[src/rtl/apu_resp_buffer_pkg.sv]
// Shared widths for the APU response buffer.
package apu_resp_buffer_pkg;

  localparam int unsigned APU_NUSFLAGS_CPU = 5;
  localparam int unsigned APU_DATA_W       = 32;

endpackage

[src/rtl/apu_resp_fifo.sv]
// Circular result FIFO: registered head, push/pop in any state, drop-and-flag on full push.
module apu_resp_fifo
  import apu_resp_buffer_pkg::*;
#(
  parameter int unsigned DEPTH = 2,
  parameter int unsigned WIDTH = APU_DATA_W + APU_NUSFLAGS_CPU
) (
  input  logic             clk_i,
  input  logic             rst_ni,
  input  logic             push_i,
  input  logic [WIDTH-1:0] wdata_i,
  input  logic             pop_i,
  output logic [WIDTH-1:0] rdata_o,
  output logic             empty_o,
  output logic             overflow_o
);

  localparam int unsigned PW = (DEPTH > 1) ? $clog2(DEPTH) : 1;
  localparam int unsigned OW = $clog2(DEPTH + 1);

  logic [WIDTH-1:0] mem_q [DEPTH];
  logic [PW-1:0]    rd_ptr_q, rd_ptr_d;
  logic [PW-1:0]    wr_ptr_q, wr_ptr_d;
  logic [OW-1:0]    occ_q, occ_d;
  logic             full;
  logic             do_push, do_pop;

  function automatic logic [PW-1:0] ptr_inc(input logic [PW-1:0] p);
    return (p == PW'(DEPTH - 1)) ? '0 : p + PW'(1);
  endfunction

  assign empty_o    = (occ_q == '0);
  assign full       = (occ_q == OW'(DEPTH));
  assign do_pop     = pop_i & ~empty_o;
  // A pop frees the head slot this cycle, so a full FIFO still accepts the push.
  assign do_push    = push_i & (~full | do_pop);
  assign overflow_o = push_i & full & ~do_pop;
  assign rdata_o    = mem_q[rd_ptr_q];

  always_comb begin
    rd_ptr_d = rd_ptr_q;
    wr_ptr_d = wr_ptr_q;
    occ_d    = occ_q;
    if (do_push) wr_ptr_d = ptr_inc(wr_ptr_q);
    if (do_pop)  rd_ptr_d = ptr_inc(rd_ptr_q);
    case ({do_push, do_pop})
      2'b10:   occ_d = occ_q + OW'(1);
      2'b01:   occ_d = occ_q - OW'(1);
      default: occ_d = occ_q;
    endcase
  end

  always_ff @(posedge clk_i or negedge rst_ni) begin
    if (!rst_ni) begin
      rd_ptr_q <= '0;
      wr_ptr_q <= '0;
      occ_q    <= '0;
      for (int unsigned i = 0; i < DEPTH; i++) mem_q[i] <= '0;
    end else begin
      rd_ptr_q <= rd_ptr_d;
      wr_ptr_q <= wr_ptr_d;
      occ_q    <= occ_d;
      if (do_push) mem_q[wr_ptr_q] <= wdata_i;
    end
  end

endmodule

[src/rtl/apu_resp_buffer.sv]
// Credit-gated APU request path with a result FIFO absorbing the backpressure-free FPU result port.
module apu_resp_buffer
  import apu_resp_buffer_pkg::*;
#(
  parameter int unsigned DEPTH    = 2,
  parameter int unsigned NUSFLAGS = APU_NUSFLAGS_CPU
) (
  input  logic                         clk_i,
  input  logic                         rst_ni,
  input  logic                         core_req_i,
  output logic                         core_gnt_o,
  output logic                         fpu_req_o,
  input  logic                         fpu_gnt_i,
  input  logic                         fpu_rvalid_i,
  input  logic [APU_DATA_W-1:0]        fpu_rdata_i,
  input  logic [NUSFLAGS-1:0]          fpu_rflags_i,
  output logic                         core_rvalid_o,
  output logic [APU_DATA_W-1:0]        core_rdata_o,
  output logic [NUSFLAGS-1:0]          core_rflags_o,
  input  logic                         core_rready_i,
  output logic [$clog2(DEPTH+1)-1:0]   outstanding_o,
  output logic                         overflow_o
);

  localparam int unsigned CW = $clog2(DEPTH + 1);
  localparam int unsigned RW = APU_DATA_W + NUSFLAGS;

  logic [CW-1:0] cnt_q, cnt_d;
  logic          ovf_q, ovf_d;
  logic          credit_ok, issue, pop;
  logic          fifo_empty, fifo_ovf;
  logic [RW-1:0] head;

  // Credit check uses only the registered count: no path from fpu_gnt_i.
  assign credit_ok  = (cnt_q < CW'(DEPTH));
  assign fpu_req_o  = core_req_i & credit_ok;
  assign core_gnt_o = fpu_gnt_i & credit_ok;
  assign issue      = fpu_req_o & fpu_gnt_i;

  assign core_rvalid_o = ~fifo_empty;
  assign pop           = core_rvalid_o & core_rready_i;
  assign {core_rflags_o, core_rdata_o} = head;
  assign outstanding_o = cnt_q;
  assign overflow_o    = ovf_q;

  always_comb begin
    cnt_d = cnt_q;
    ovf_d = ovf_q | fifo_ovf;
    case ({issue, pop})
      2'b10:   cnt_d = cnt_q + CW'(1);
      2'b01:   cnt_d = cnt_q - CW'(1);
      default: cnt_d = cnt_q;
    endcase
  end

  always_ff @(posedge clk_i or negedge rst_ni) begin
    if (!rst_ni) begin
      cnt_q <= '0;
      ovf_q <= 1'b0;
    end else begin
      cnt_q <= cnt_d;
      ovf_q <= ovf_d;
    end
  end

  apu_resp_fifo #(
    .DEPTH (DEPTH),
    .WIDTH (RW)
  ) u_fifo (
    .clk_i      (clk_i),
    .rst_ni     (rst_ni),
    .push_i     (fpu_rvalid_i),
    .wdata_i    ({fpu_rflags_i, fpu_rdata_i}),
    .pop_i      (pop),
    .rdata_o    (head),
    .empty_o    (fifo_empty),
    .overflow_o (fifo_ovf)
  );

endmodule
[config.mk]
export PLATFORM = asap7
export DESIGN_NAME = apu_resp_buffer
export DESIGN_NICKNAME = d
export VERILOG_FILES = /design/src/rtl/apu_resp_buffer_pkg.sv /design/src/rtl/apu_resp_fifo.sv /design/src/rtl/apu_resp_buffer.sv
export SDC_FILE = /design/constraint.sdc
export NUM_CORES = 1
export LEC_CHECK = 0
export BUFFER_PORTS_ARGS = -buffer_cell BUFx2_ASAP7_75t_R
export CAP_MARGIN = 40
export CORE_MARGIN = 2
export CORE_UTILIZATION = 45
export CORNER = WC
export CTS_BUF_LIST = BUFx16f_ASAP7_75t_R
export DETAILED_ROUTE_END_ITERATION = 12
export HOLD_SLACK_MARGIN = 12.0
export PLACE_DENSITY = 0.68
export SLEW_MARGIN = 20
export SYNTH_ARGS = -nofsm -noshare
export SYNTH_HDL_FRONTEND = slang
export SYNTH_SLANG_ARGS = --single-unit
[constraint.sdc]
# times in ps, capacitances in fF
create_clock -name clk_i -period 422 [get_ports clk_i]
set_input_delay 42.2 -clock clk_i [delete_from_list [all_inputs] [get_ports clk_i]]
set_output_delay 42.2 -clock clk_i [all_outputs]
set_load 1 [all_outputs]
==> metrics.yaml, run 1 <==
status: "complete, no violations"
ys_seq_elements: 81
max-cap-violations: 0
clockBufferDepth: 2
setup.worst_path.start_class: "flip-flop"
p_comb_share_pct: 45.4
worstSetupEndpointType: "output port"
cp.depth: 4
fin_worst_skew_ps: 7.37
critical_path_peak_fanout: 43
cts_sinks: 81
synth_comb_area_leader: "compound AO/OA/AOI/OAI gates"
synthToLayoutAreaGrowth_pct: 26.7
grt_overflow: 0
fin_area_um2: 75.3
ys_warn_count: 1
postSynthCellCount: 400
vias: 4036
port_buffers: 85
synthDistinctLibCells: 24
cp.arrival_ps: 359
crit_chain: "BUFx5 -> NAND2x1 -> OA21x2 -> BUFx2"
power.share.clock_pct: 18.1
finalSetupViolCount: 0
drt-initial-drc-count: 86
r2r_end: "u_fifo.mem_q[35]"
wirelength_um: 1150
hp-start: "fpu_rdata_i[23]"
synth_compound_area_share_pct: 20.2
drc: 0
cts_made_buffers: 9
cp.required_ps: 380
leakagePower_nw: 668
hold_viol_final: 0
reg2reg_slack_ps: 67
fin_crit_sh_pct: 95.2
multiInputGateArea_um2: 23.9
start_util_pct: 47.1
dpl_cell_area_um2: 69.7
critPathLaunch: "u_fifo.rd_ptr_q"
r2r-start: "u_fifo.occ_q[1]"
synthAdderAreaFrac_pct: 0
fmax_mhz: 2490
rsz0062_at_grt: "no"
synth_area_per_cell_um2: 0.148
synthArstFlopShare_pct: 100
grt_pass1_wl_um: 1880
clkLatencyLatePin_ps: 67
synthesis.area_um2: 59.4
rows: 41
path_class: "reg2out"
relSlewSlack_pct: 52.7
vias_per_cell: 5.94
track_usage_pct: 5.91
final_cell_mix: "BUFx2 (118), DFFASRHQNx1 (81), TIEHIx1 (81)"
regArea_um2: 30.7
n_antenna_cell: 0
dp_hpwl_um: 825
synth_xor_area_share_pct: 1.08
power.internal_w: 0.000695
hold_class: "in2reg"
fin_setup_tns_ps: 0
worstMarginPinSlew_ps: 151
final_antenna_net_count: 0
crit_path_end: "core_rdata_o[4]"
p_sw_w: 0.000349
die_w_um: 15.5
power_frac_seq_pct: 36.5
cts_max_level: 3
io_pins: 86
final_common_cell: "BUFx2"
ys_seq_area_share_pct: 51.7
reg2reg_depth: 5
fp.coreArea_um2: 126
whs_ps: 12.5
cpLargestDelayFamily: "buffers and inverters"
nets: 635
die_y_um: 15.5
drv_slew: 0
netSwitchingFraction_pct: 33.4
synth_flop_cell: "DFFASRHQNx1"
grt_pass1_vias: 3850
nFillCells: 731
die-area_um2: 240
power_density_nw_per_um2: 13900
critPathMaxStageDelay_ps: 91
fin_crit_ps: 402
gp_congestion: 0.558
slowest_stage: "DFFASRHQNx1"
firstDrtPassIters: 3
synth_simple_gate_area_share_pct: 18.9
grt_max_degree: 44
clk_root_buffer_cell: "BUFx16f"
vdd_ir_drop_max_v: 0.00484
final_layout_size_suffix_gt1_share_pct: 38.4
clkTransAtPathRegs_ps: 16
routedWlPerCell_um: 1.69
path_buf_inv: 2
cts_tree: "done"
-- synthesized netlist by cell type (2+ instances only) --
master       count  share of area [%]
INVx1           42                3.1
NAND2x1         76                 11
BUFx12f          3                1.3
BUFx2            9                1.1
AND3x1           2               0.29
AO21x1          40                5.9
BUFx3            7                1.0
NOR2x1          37                5.4
OA21x2          76                 13
XNOR2x2          3               0.81
AOI211x1         2               0.59
AND2x2           4               0.59
BUFx6f           6                1.5
DFFASRHQNx1     81                 52
OR3x1            3               0.44
-- routing by layer --
| layer | routed length (um) | global-route usage [%] | part of all wire (%) |
|---|---|---|---|
| M2 | 465 | 13.4 | 41 |
| M3 | 527 | 10.9 | 46 |
| M4 | 103 | 2.59 | 9.0 |
| M5 | 50 | 2.24 | 4.4 |
| M6 | 0 | 0 | 0 |
| M7 | 0 | 0 | 0 |
-- final cells by class --
class	count	share of cell area [%]
Timing Repair Buffer	126	12.7
Clock buffer	9	3.84
Multi-Input combinational cell	251	31.8
Sequential cell	81	40.8
Tap cell	82	3.18
Inverter	42	2.44
Tie cell	81	4.71
Clock inverter	7	0.542
-- power by group through the flow --
| stage | combinational, W | clock [W] | sequential [W] |
|---|---|---|---|
| floorplan | 0.000379 | 0 | 0.000376 |
| global placement | 0.000473 | 0 | 0.000382 |
| detailed placement | 0.000477 | 0 | 0.000383 |
| CTS | 0.000482 | 0.000191 | 0.000382 |
| global route | 0.000507 | 0.000198 | 0.000387 |
| finish | 0.000474 | 0.000189 | 0.000381 |
-- stage by stage --
| stage | worst slack [ps] | cells | utilization, % | total power [W] |
|---|---|---|---|---|
| floorplan | 62.5 | 480 | - | 0.000755 |
| global placement | 78.7 | 632 | 55.3 | 0.000855 |
| detailed placement | 71.8 | 632 | 55.3 | 0.000860 |
| CTS | 30.8 | 674 | 59.4 | 0.00106 |
| global route | 5.07 | 679 | 59.7 | 0.00109 |
| finish | 20.4 | 679 | 59.7 | 0.00104 |
-- how the worst min path moves through the flow --
stage | cells after the start | slack (ps) | endpoint
2_1_floorplan | 0 | 14 | outstanding_o[0]
3_3_place_gp | 1 | 69 | u_fifo.mem_q[67]
3_5_place_dp | 1 | 70 | u_fifo.mem_q[67]
4_1_cts | 2 | 12 | u_fifo.mem_q[15]
5_1_grt | 2 | 12 | u_fifo.mem_q[23]
6_report | 2 | 13 | u_fifo.mem_q[23]
-- logic make-up (layout without fill, tap and decap cells) --
kind of cell,Yosys count,in the layout
XOR/XNOR,4,4
other,1,81
flip-flops,81,81
AND/OR/NAND/NOR,126,126
AO/OA/AOI/OAI,121,121
buffers and inverters,67,184
-- timing repair --
action	in CTS	in global routing
hold buffers	26	5
gates resized for setup	1	0
endpoints found under the hold margin	52	5
setup endpoints to repair	2	0
setup buffers	0	0
-- worst reg2reg max path: cells and delay by family (launching register included) --
family                 cells  stage delay, ps
DFF                        1             105
buffers and inverters      1              77
AOI/OAI and AO/OA          2              71
and+or+nand+nor            2              67
-- sequential cells by signal (all words and copies together), names as in the netlist --
signal / count
overflow_o: 1
u_fifo.occ_q: 2
u_fifo.rd_ptr_q: 1
outstanding_o: 2
u_fifo.wr_ptr_q: 1
u_fifo.mem_q: 74
Power figures use the tool's default switching activity.
==> inputs of run 2 (changes only) <==
--- a/config.mk
+++ b/config.mk
@@ -17,4 +17,6 @@
 export SLEW_MARGIN = 20
 export SYNTH_ARGS = -nofsm -noshare
 export SYNTH_HDL_FRONTEND = slang
+export SYNTH_HIERARCHICAL = 1
+export SYNTH_MINIMUM_KEEP_SIZE = 0
 export SYNTH_SLANG_ARGS = --single-unit
==> run 2 against run 1 <==
Compared with the run above:
- final cell count fell by 2.1%
- synthesized cell count rose by 3.3%
- utilization fell by 2.6 points
- clock power barely moved
- worst hold slack improved by 1.3 ps
- sequential power fell by 5.2%
- critical path depth rose by 4
- clock skew fell by 2.6 ps
- area after synthesis rose by 1.8%
- non-clock buffer count fell by 23
- design area fell by 1.1%
- critical endpoint is now u_fifo/mem_q[63]
- largest cell class unchanged
- largest power group unchanged
- highest routed layer unchanged
==> metrics.yaml, run 2 <==
fmax_mhz: 2500
ys_seq_area_share_pct: 50.8
fin_setup_tns_ps: 0
grt_pass1_wl_um: 2020
wl_m3_um: 599
track_usage_pct: 6.41
wirelength_um: 1260
critical_path_peak_fanout: 22
clkLatencyLatePin_ps: 66
yosys.area.top_type: "DFFASRHQNx1"
dp_hpwl_um: 876
cp.required_ps: 454
synthDistinctLibCells: 31
m2Wirelength_um: 463
cts_made_buffers: 9
yosys-top-cells-area: "DFFASRHQNx1 (51%), OA21x2 (12%), NAND2x1 (11%), AND3x1 (5.6%), AO21x2 (3.4%)"
cts_sinks: 81
routed-wl-m4_um: 124
synthArstFlopShare_pct: 100
grt_overflow: 0
firstDrtPassIters: 4
worstSetupEndpointType: "flip-flop"
grt_pass1_vias: 4033
netlist.area_leader.share_pct: 50.8
synth_area_per_cell_um2: 0.146
cts_max_level: 3
ys_seq_elements: 81
finalSetupViolCount: 0
clockBufferDepth: 2
final_cell_mix: "BUFx2 (90), DFFASRHQNx1 (81), TIEHIx1 (81)"
io_pins: 86
drt-initial-drc-count: 160
postSynthCellCount: 413
start_util_pct: 46.4
largest_register_ffs: 74
synth_flop_cell: "DFFASRHQNx1"
p_total_w: 0.00106
routedWlPerCell_um: 1.90
nets: 619
status: "complete, no violations"
cts_tree: "done"
largest_register: "u_fifo/mem_q"
hold_class: "in2reg"
fin_worst_skew_ps: 4.78
cp.arrival_ps: 433
grt_max_degree: 41
gp_congestion: 0.542
n_antenna_cell: 0
fin_crit_sh_pct: 94.9
vias: 4222
power_density_nw_per_um2: 14300
hold_viol_final: 0
yosysMostFrequentCell: "DFFASRHQNx1"
drv_slew: 0
fin_crit_ps: 400
drc: 0
ys_warn_count: 33
final_antenna_net_count: 0
die_y_um: 15.6
die-area_um2: 243
worstMarginPinSlew_ps: 167
die_w_um: 15.6
yosys-top-cells-count: "DFFASRHQNx1 (81), NAND2x1 (75), OA21x2 (74)"
vias_per_cell: 6.35
rows: 42
max-cap-violations: 0
setup.worst_path.start_class: "flip-flop"
relSlewSlack_pct: 47.9
leakagePower_nw: 671
regArea_um2: 30.7
final_layout_size_suffix_gt1_share_pct: 39.6
clkTransAtPathRegs_ps: 16
vdd_ir_drop_max_v: 0.00466
nFillCells: 697
final_common_cell: "BUFx2"
fp.coreArea_um2: 130
synthesis.area_um2: 60.5
cts_setup_buffers: 0
path_class: "reg2reg"
multiInputGateArea_um2: 24.2
rsz0062_at_grt: "no"
synthToLayoutAreaGrowth_pct: 23.0
clk_root_buffer_cell: "BUFx16f"
port_buffers: 85
==> run 2: cell count changes after synthesis, sizes merged, moves of 2 or more <==
cell and delta:
AND2 +2, BUF +5, OR2 +2, OA21 -2, OR3 -2, NOR2 -37, AND3 +37, INV +6
AOI211 -2
==> run 2: layer usage <==
metal / part of all wire, % / GRT usage, %
M2: 37 / 13.5
M3: 47 / 12.3
M4: 9.8 / 2.60
M5: 6.0 / 3.13
M6: 0 / 0
M7: 0 / 0
==> run 2: timing repair <==
item	4_1_cts	5_1_grt
hold endpoints to repair	31	0
gates resized for setup	0	1
setup endpoints to repair	0	37
hold buffers	1	0
==> run 2: power breakdown <==
group	internal (W)	switching, W	leakage, nW
sequential	0.000312	0.0000492	203
combinational	0.000278	0.000232	400
clock	0.000117	0.0000722	68.2
total	0.000708	0.000353	671
==> run 2: cell families after synthesis <==
family	after synthesis	share of synthesized area, %
AND/OR/NAND/NOR	128	18.8
XOR/XNOR	4	1.11
flip-flops	81	50.8
other	2	0.145
buffers and inverters	78	9.01
AO/OA/AOI/OAI	120	20.2
==> run 2: cell type report <==
cell class | count | area share (%)
Sequential cell | 81 | 41.3
Clock buffer | 9 | 3.88
Multi-Input combinational cell | 252 | 32.6
Clock inverter | 7 | 0.529
Tap cell | 84 | 3.29
Tie cell | 81 | 4.76
Timing Repair Buffer | 103 | 10.7
Inverter | 48 | 2.94
==> run 2: critical path: stages (launching register included) <==
cell and delay, ps:
DFFASRHQNx1 89, AND2x2 46, INVx4 13, AND2x4 38, INVx2 17, AO31x2 46
BUFx6f 46, NAND2x1 26, OA21x2 35
==> run 2: path summary, 6_finish.rpt <==
check,start,end,slack (ps),cells past startpoint
min in group asynchronous,rst_ni,u_fifo/mem_q[61],23,2
hold reg to reg,u_fifo/mem_q[16],u_fifo/mem_q[16],102,2
hold / removal,fpu_rflags_i[1],u_fifo/mem_q[70],14,2
max in group asynchronous,rst_ni,u_fifo/mem_q[23],259,3
setup reg to reg,u_fifo/occ_q[0],u_fifo/mem_q[63],22,8
setup / recovery,u_fifo/occ_q[0],u_fifo/mem_q[63],22,8
==> run 2: stage by stage <==
stage	cell area (um^2)	std cells	worst slack [ps]	utilization (%)	hold WS, ps
floorplan	64.0	492	-2.14	-	14.0
global placement	71.0	648	18.3	54.4	72.4
detailed placement	71.0	648	14.6	54.4	73.7
CTS	74.4	665	10.8	57.0	12.1
global route	74.4	665	7.59	57.0	12.3
finish	74.4	665	21.7	57.0	13.8
==> inputs of run 3 (changes only) <==
==> constraint.sdc (replaced) <==
# times in ps, capacitances in fF
create_clock -name clk_i -period 387 [get_ports clk_i]
set_input_delay 38.7 -clock clk_i [delete_from_list [all_inputs] [get_ports clk_i]]
set_output_delay 38.7 -clock clk_i [all_outputs]
set_load 1 [all_outputs]
==> run 3 against run 2 <==
Compared with the run above:
- non-clock buffer count increased by 40
- wire length rose by 4.0%
- utilization grew 3.2 points
- setup slack got worse by 18 ps
- via count increased by 4.9%
- final cell count is 6.2% higher
- sequential share of layout area decreased by 2.2 points
- critical path depth decreased by 1
- global-route usage increased by 0.060 points
- sequential cell count stayed put
- design area is 5.5% higher
- clock power rose by 8%
==> metrics.yaml, run 3 (same netlist as run 2, synthesis figures left out) <==
track_usage_pct: 6.47
grt_max_degree: 41
largest_register_ffs: 74
leakagePower_nw: 734
port_buffers: 85
vdd_ir_drop_max_v: 0.00501
p_comb_share_pct: 49.2
largest_register: "u_fifo/mem_q"
fin_crit_ps: 383
wirelength_um: 1310
vias: 4427
io_pins: 86
rows: 42
path_buf_inv: 2
final_common_cell: "BUFx2"
final_antenna_net_count: 0
grt_pass1_wl_um: 2050
fin_worst_skew_ps: 3.79
setup.worst_path.start_class: "flip-flop"
die_y_um: 15.6
power.internal_w: 0.000792
nFillCells: 687
status: "complete, no violations"
final_layout_size_suffix_gt1_share_pct: 44.1
start_util_pct: 46.4
drc: 0
power.share.clock_pct: 17.4
relSlewSlack_pct: 40.1
worstSetupEndpointType: "flip-flop"
die_w_um: 15.6
grt_pass1_vias: 4150
hp-start: "fpu_rdata_i[17]"
reg2reg_slack_ps: 4
firstDrtPassIters: 4
fp.coreArea_um2: 130
rsz0062_at_grt: "yes"
power_frac_seq_pct: 33.4
whs_ps: 15.1
n_antenna_cell: 0
clockBufferDepth: 2
regArea_um2: 30.7
r2r-start: "u_fifo/occ_q[1]"
dp_hpwl_um: 905
drv_slew: 0
hold_class: "in2reg"
finalSetupViolCount: 0
netSwitchingFraction_pct: 33.3
nets: 660
die-area_um2: 243
cts_sinks: 81
final_cells: 706
slowest_stage: "DFFASRHQNx1"
drt-initial-drc-count: 152
min_to: "u_fifo/mem_q[54]"
worstMarginPinSlew_ps: 192
grt_overflow: 0
cts_max_level: 3
reg2reg_depth: 7
clkTransAtPathRegs_ps: 16
multiInputGateArea_um2: 24.7
power_density_nw_per_um2: 15100
synthToLayoutAreaGrowth_pct: 29.8
routedWlPerCell_um: 1.86
cpLargestDelayFamily: "simple AND/OR/NAND/NOR gates"
cts_made_buffers: 9
hold_viol_final: 0
cp.arrival_ps: 437
fin_area_um2: 78.5
fin_crit_sh_pct: 99.0
clk_root_buffer_cell: "BUFx16f"
critical_path_peak_fanout: 34
gp_congestion: 0.535
critPathMaxStageDelay_ps: 84
cp.required_ps: 441
dpl.cell_count: 653
crit_chain: "AND2x2 -> INVx4 -> AND2x4 -> OR3x2 -> BUFx10 -> AND3x1 -> AO21x2"
vias_per_cell: 6.27
max-cap-violations: 0
min_path_cells: 2
clkLatencyLatePin_ps: 65
fmax_mhz: 2610
p_sw_w: 0.000396
cts_tree: "done"
p_total_w: 0.00119
dpl_cell_area_um2: 71.9
final_cell_mix: "BUFx2 (127), DFFASRHQNx1 (81), TIEHIx1 (81)"
path_class: "reg2reg"
r2r_end: "u_fifo/mem_q[24]"
==> run 3: how the worst max path moves through the flow <==
stage	from	endpoint	slack (ps)	depth (start not counted)
6_report	u_fifo/occ_q[1]	u_fifo/mem_q[24]	4	7
5_1_grt	u_fifo/occ_q[0]	u_fifo/mem_q[24]	-8	7
4_1_cts	u_fifo/occ_q[0]	u_fifo/mem_q[45]	0.3	8
3_5_place_dp	u_fifo/occ_q[0]	u_fifo/mem_q[40]	7	8
3_3_place_gp	u_fifo/occ_q[0]	u_fifo/mem_q[49]	11	8
2_1_floorplan	u_fifo/occ_q[0]	u_fifo/mem_q[37]	-28	9
==> run 3: power by group through the flow <==
stage / combinational (W) / clock [W] / sequential [W]
global placement: 0.000567 / 0 / 0.000398
CTS: 0.000579 / 0.000208 / 0.000396
detailed placement: 0.000572 / 0 / 0.000399
finish: 0.000585 / 0.000206 / 0.000397
global route: 0.000618 / 0.000214 / 0.000403
floorplan: 0.000452 / 0 / 0.000395
==> run 3: what timing repair did <==
| item | CTS | global route |
|---|---|---|
| endpoints found under the hold margin | 62 | 2 |
| setup buffers | 0 | 0 |
| hold buffers | 33 | 2 |
| endpoints found under the setup margin | 0 | 94 |
| gates resized for setup | 0 | 13 |
==> run 3: per-layer routing <==
layer  wire length [um]  GRT usage [%]  vias up
M1                    -              -     1660
M2                  470           13.3     2411
M3                  638           13.1      294
M4                  135           2.51       62
M5                   68           2.70        0
M6                    0              0        0
M7                    0              0        -
==> run 3: final cells by class <==
| class | instances | share of cell area (%) |
|---|---|---|
| Clock inverter | 7 | 0.501 |
| Inverter | 48 | 2.80 |
| Sequential cell | 81 | 39.1 |
| Multi-Input combinational cell | 253 | 31.5 |
| Tap cell | 84 | 3.12 |
| Timing Repair Buffer | 143 | 14.8 |
| Tie cell | 81 | 4.51 |
| Clock buffer | 9 | 3.68 |
==> run 3: per-stage QoR <==
step	utilization, %	setup WS [ps]	setup TNS (ps)
5_1_grt	60.2	-7.98	-101
6_report	60.2	3.86	0
3_3_place_gp	55.1	11.2	0
3_5_place_dp	55.1	6.57	0
4_1_cts	59.5	0.291	0
2_1_floorplan	-	-28.4	-1730
==> run 3: worst register-to-register path, stage by stage (launching register included) <==
cell         delay (ps)
DFFASRHQNx1          84
AND2x2               43
INVx4                13
AND2x4               31
OR3x2                66
BUFx10               53
AND3x1               45
AO21x2               38
